--- src/rtl/seq_serializer.sv ---
// Parallel-to-serial feeder: takes a WIDTH-bit word over load/ready and emits it
// MSB-first, one bit per clock, on out. Back-to-back words stream with no gap.
module seq_serializer #(
    parameter int WIDTH = 8,
    parameter int CW    = 5
) (
    input  logic             clk,
    input  logic             reset,
    input  logic [WIDTH-1:0] din,
    input  logic             load,
    output logic             ready,
    output logic             out,
    output logic             out_valid,
    output logic             done
);

    // The FSM state is exactly the out_valid flag, so out_valid doubles as the state probe.
    typedef enum logic {
        IDLE  = 1'b0,
        SHIFT = 1'b1
    } state_t;

    state_t           state_q, state_d;
    logic [WIDTH-1:0] shreg_q, shreg_d;
    logic [CW-1:0]    cnt_q, cnt_d;
    logic             out_q, out_d;
    logic             last;
    logic             accept;

    // Handshake: a word transfers on a rising edge where load && ready. ready depends
    // only on registered state; a source must hold load and din until it sees ready.
    assign out_valid = (state_q == SHIFT);
    assign last      = out_valid && (cnt_q == '0);
    assign ready     = !out_valid || last;
    assign done      = last;
    assign out       = out_q;
    assign accept    = load && ready;

    always_comb begin
        state_d = state_q;
        shreg_d = shreg_q;
        cnt_d   = cnt_q;
        out_d   = out_q;
        if (accept) begin
            // Accepting on the last bit keeps the stream contiguous across words.
            shreg_d = din << 1;
            out_d   = din[WIDTH-1];
            cnt_d   = CW'(WIDTH - 1);
            state_d = SHIFT;
        end else if (out_valid && !last) begin
            out_d   = shreg_q[WIDTH-1];
            shreg_d = shreg_q << 1;
            cnt_d   = cnt_q - CW'(1);
        end else if (last) begin
            out_d   = 1'b0;
            state_d = IDLE;
        end
    end

    always_ff @(posedge clk) begin
        if (reset) begin
            state_q <= IDLE;
            shreg_q <= '0;
            cnt_q   <= '0;
            out_q   <= 1'b0;
        end else begin
            state_q <= state_d;
            shreg_q <= shreg_d;
            cnt_q   <= cnt_d;
            out_q   <= out_d;
        end
    end

endmodule

--- config.mk ---
export PLATFORM = ihp-sg13g2
export DESIGN_NAME = seq_serializer
export DESIGN_NICKNAME = d
export VERILOG_FILES = /design/src/rtl/seq_serializer.sv
export SDC_FILE = /design/constraint.sdc
export NUM_CORES = 1
export LEC_CHECK = 0
export BUFFER_PORTS_ARGS = -buffer_cell sg13g2_buf_4
export CAP_MARGIN = 10
export CORE_UTILIZATION = 32
export DETAILED_ROUTE_END_ITERATION = 16
export PLACE_DENSITY = 0.64
export SLEW_MARGIN = 20
export SYNTH_ARGS = -nofsm -noshare
export SYNTH_HDL_FRONTEND = slang
export SYNTH_SLANG_ARGS = --single-unit
export TNS_END_PERCENT = 1
--- constraint.sdc ---
create_clock -name clk -period 0.9 [get_ports clk]
set_clock_uncertainty 0.15 [all_clocks]
set_input_delay 0.09 -clock clk [delete_from_list [all_inputs] [get_ports clk]]
set_output_delay 0.09 -clock clk [all_outputs]
set_load 0.005 [all_outputs]
==> metrics.txt <==
Clk Latency, worst-skew pair 180 ps; worst-path fanout max 3; highest metal used Metal4; Worst EP arrival 850 ps; # diodes 0; pwr dens 644 nW/um2; Post-DRT Antenna Nets 0; WHS Endpoint out$_SDFFE_PP0P_; boundary pin count 15; RR Startpoint cnt_q[2]$_SDFFE_PP0P_; final non-filler cell area 2200 um2; Synth cell types 28; vias per cell 5.36; vias in the first global route 829; Worst Setup Slack, final -191 ps; # DRC 0; CP Class reg -> out; Crit path largest cell delay 220 ps; hold buffers post-CTS 3; core area 4410 um2; tapcell count 0; outcome finished with violations; H-tree depth 1; Leakage Power 154 nW; failing checks hold timing, setup timing; DR WL Metal4 126 um; cell mode on critical path buf_8; fin. max-slew vios 0; drt initial violations 71; Detail Placement HPWL 2.30 mm; dpl ws -47.2 ps; hold path start din[7]; Area growth, synth to finish 44.2%; number of clock sinks 14; synthesized cell area 1530 um2; share of the synthesized area in the top cell type 44.9%; hold slack -15.9 ps; Post-synth top cells 14 x dfrbpq_1, 9 x a21oi_1, 8 x nand2_1; DRT Metal2 WL 1.59 mm; Slew Limit Headroom 94.3%; Seq/Total Area, Yosys 44.9%; share of layout cells above drive strength 1 27.3%; Synth area leader dfrbpq_1; final hold violation count 1; max-fanout violation count 0; syn avg cell area 16.8 um2; Worst Hold Depth 3; via count 804; Root Driver buf_2; Min Clock Period, post-route 1090 ps; Worst path slowest cell dfrbpq_2; Post-DP Area 1960 um2; Routed Metal3 length 1.31 mm; clock-pin slew on the worst setup and hold paths 90 ps; TritonCTS clock tree done; Tot Pwr 1.42 mW; PortBufs 14; die height 104 um; die span in x 104 um; drt wl/cell 20.2 um; max frequency 917 MHz; crit path capture type output pin; hold crit path type in -> reg; DRT Pass-1 Iters 4; GRT Overall Usage 4.26%; Setup violations, final 16; die area 10800 um2; Worst-Margin Slew 142 ps; FF-to-FF End shreg_q[4]$_SDFFE_PP0P_; largest net degree at the start of global routing 9; grt ovf 0; first-pass GRT wire length 5.13 mm; Critical Path Start Type flip-flop; flops & latches, synth 14; r2r setup slk -170 ps; Max Cap Violations 0; main area contributors after synthesis dfrbpq_1 45%, mux2_2 7.8%, a221oi_1 6.7%; initial antenna violation count 0; most common cell in the netlist dfrbpq_1; RSZ-0062 raised after global routing true; total clock buffers created by CTS 3; FP Rows 17; Post-Route WL 3.02 mm; WP data required 660 ps; Layout Nets 162; clock buffer depth 2; Syn Inst Count 91; final period utilization 121%; Initial Utilization 34.6%; setup tns final -2200 ps; top_reg_cell synth dfrbpq_1; critical path, cell by cell nor3_2, a21oi_2, buf_8, inv_8, buf_8, buf_8; maximum vdd drop 0.00709 V; GP Congestion 0.509; yosys warns 1; Reg2Reg Depth 5
-- worst max-delay path, delay by kind of cell (launching register included) --
family                 cells  cell delay [ps]
buffers and inverters      4              230
DFF                        1              220
and+or+nand+nor            1              130
AOI/OAI and AO/OA          1               90
-- metal layers --
| metal | vias to the layer above | GRT usage [%] |
|---|---|---|
| Metal4 | 0 | 0 |
| Metal3 | 33 | 6.70 |
| Metal1 | 430 | - |
| Metal2 | 341 | 10.9 |
| Metal5 | - | 0 |
-- metrics by stage --
stage / utilization [%] / std cells
6_report: 49.9 / 150
5_1_grt: 49.9 / 150
4_1_cts: 49.0 / 149
3_5_place_dp: 44.3 / 137
3_3_place_gp: 44.3 / 137
2_1_floorplan: - / 104
-- cells by family (layout without fill, tap and decap cells) --
group	count (synthesis)	count (layout)	synth area share, %
other	1	14	0.476
buffers and inverters	9	55	7.61
and+or+nand+nor	40	40	23.3
xor gates and xnor gates	1	1	0.951
AOI/OAI and AO/OA	20	20	14.9
muxes	6	6	7.85
DFF	14	14	44.9
-- state kept, by name, indices dropped and copies added, names as in the netlist --
signal,count
shreg_q,7
out,1
cnt_q,5
out_valid,1
-- cell usage in the layout (no fill, tap or decap), types with 6 or more instances in the layout --
master    netlist  routed
buf_1           3      24
tiehi           1      14
buf_4           0      12
a21oi_1         9       9
dfrbpq_1       14       9
nand2_1         8       8
nor2_1          7       7
a221oi_1        7       7
nand2b_1        7       7
nor2b_1         7       7
mux2_2          6       6
buf_8           0       6
-- what timing repair did --
item / CTS / global route
setup endpoints to repair: 17 / 17
setup buffers: 5 / 1
pin swaps: 3 / 2
endpoints found under the hold margin: 3 / 1
resized for setup: 11 / 4
-- power breakdown --
group	internal (mW)	switching [mW]
Clock	0.0799	0.136
Combinational	0.180	0.122
Sequential	0.882	0.0159
-- how the worst max path moves through the flow --
| stage | cells after the start | slack [ps] | end | startpoint |
|---|---|---|---|---|
| after detailed placement | 5 | -50 | cnt_q[3]$_SDFFE_PP0P_ | cnt_q[3]$_SDFFE_PP0P_ |
| final | 6 | -190 | ready | cnt_q[2]$_SDFFE_PP0P_ |
| after global placement | 4 | -60 | cnt_q[1]$_SDFFE_PP0P_ | cnt_q[2]$_SDFFE_PP0P_ |
| after floorplan | 4 | -60 | shreg_q[3]$_SDFFE_PP0P_ | out_valid$_SDFFE_PP0P_ |
| after CTS | 6 | -200 | ready | cnt_q[3]$_SDFFE_PP0P_ |
| after global routing | 6 | -270 | ready | cnt_q[2]$_SDFFE_PP0P_ |
-- area by class of cell --
cell class	count	area, um2
Clock buffer	4	34.5
Fill cell	260	2210
Sequential cell	14	695
Tie cell	14	102
Multi-Input combinational cell	67	728
Timing Repair Buffer	47	595
Inverter	4	47.2
No activity file was read; power rests on OpenSTA's default activity.
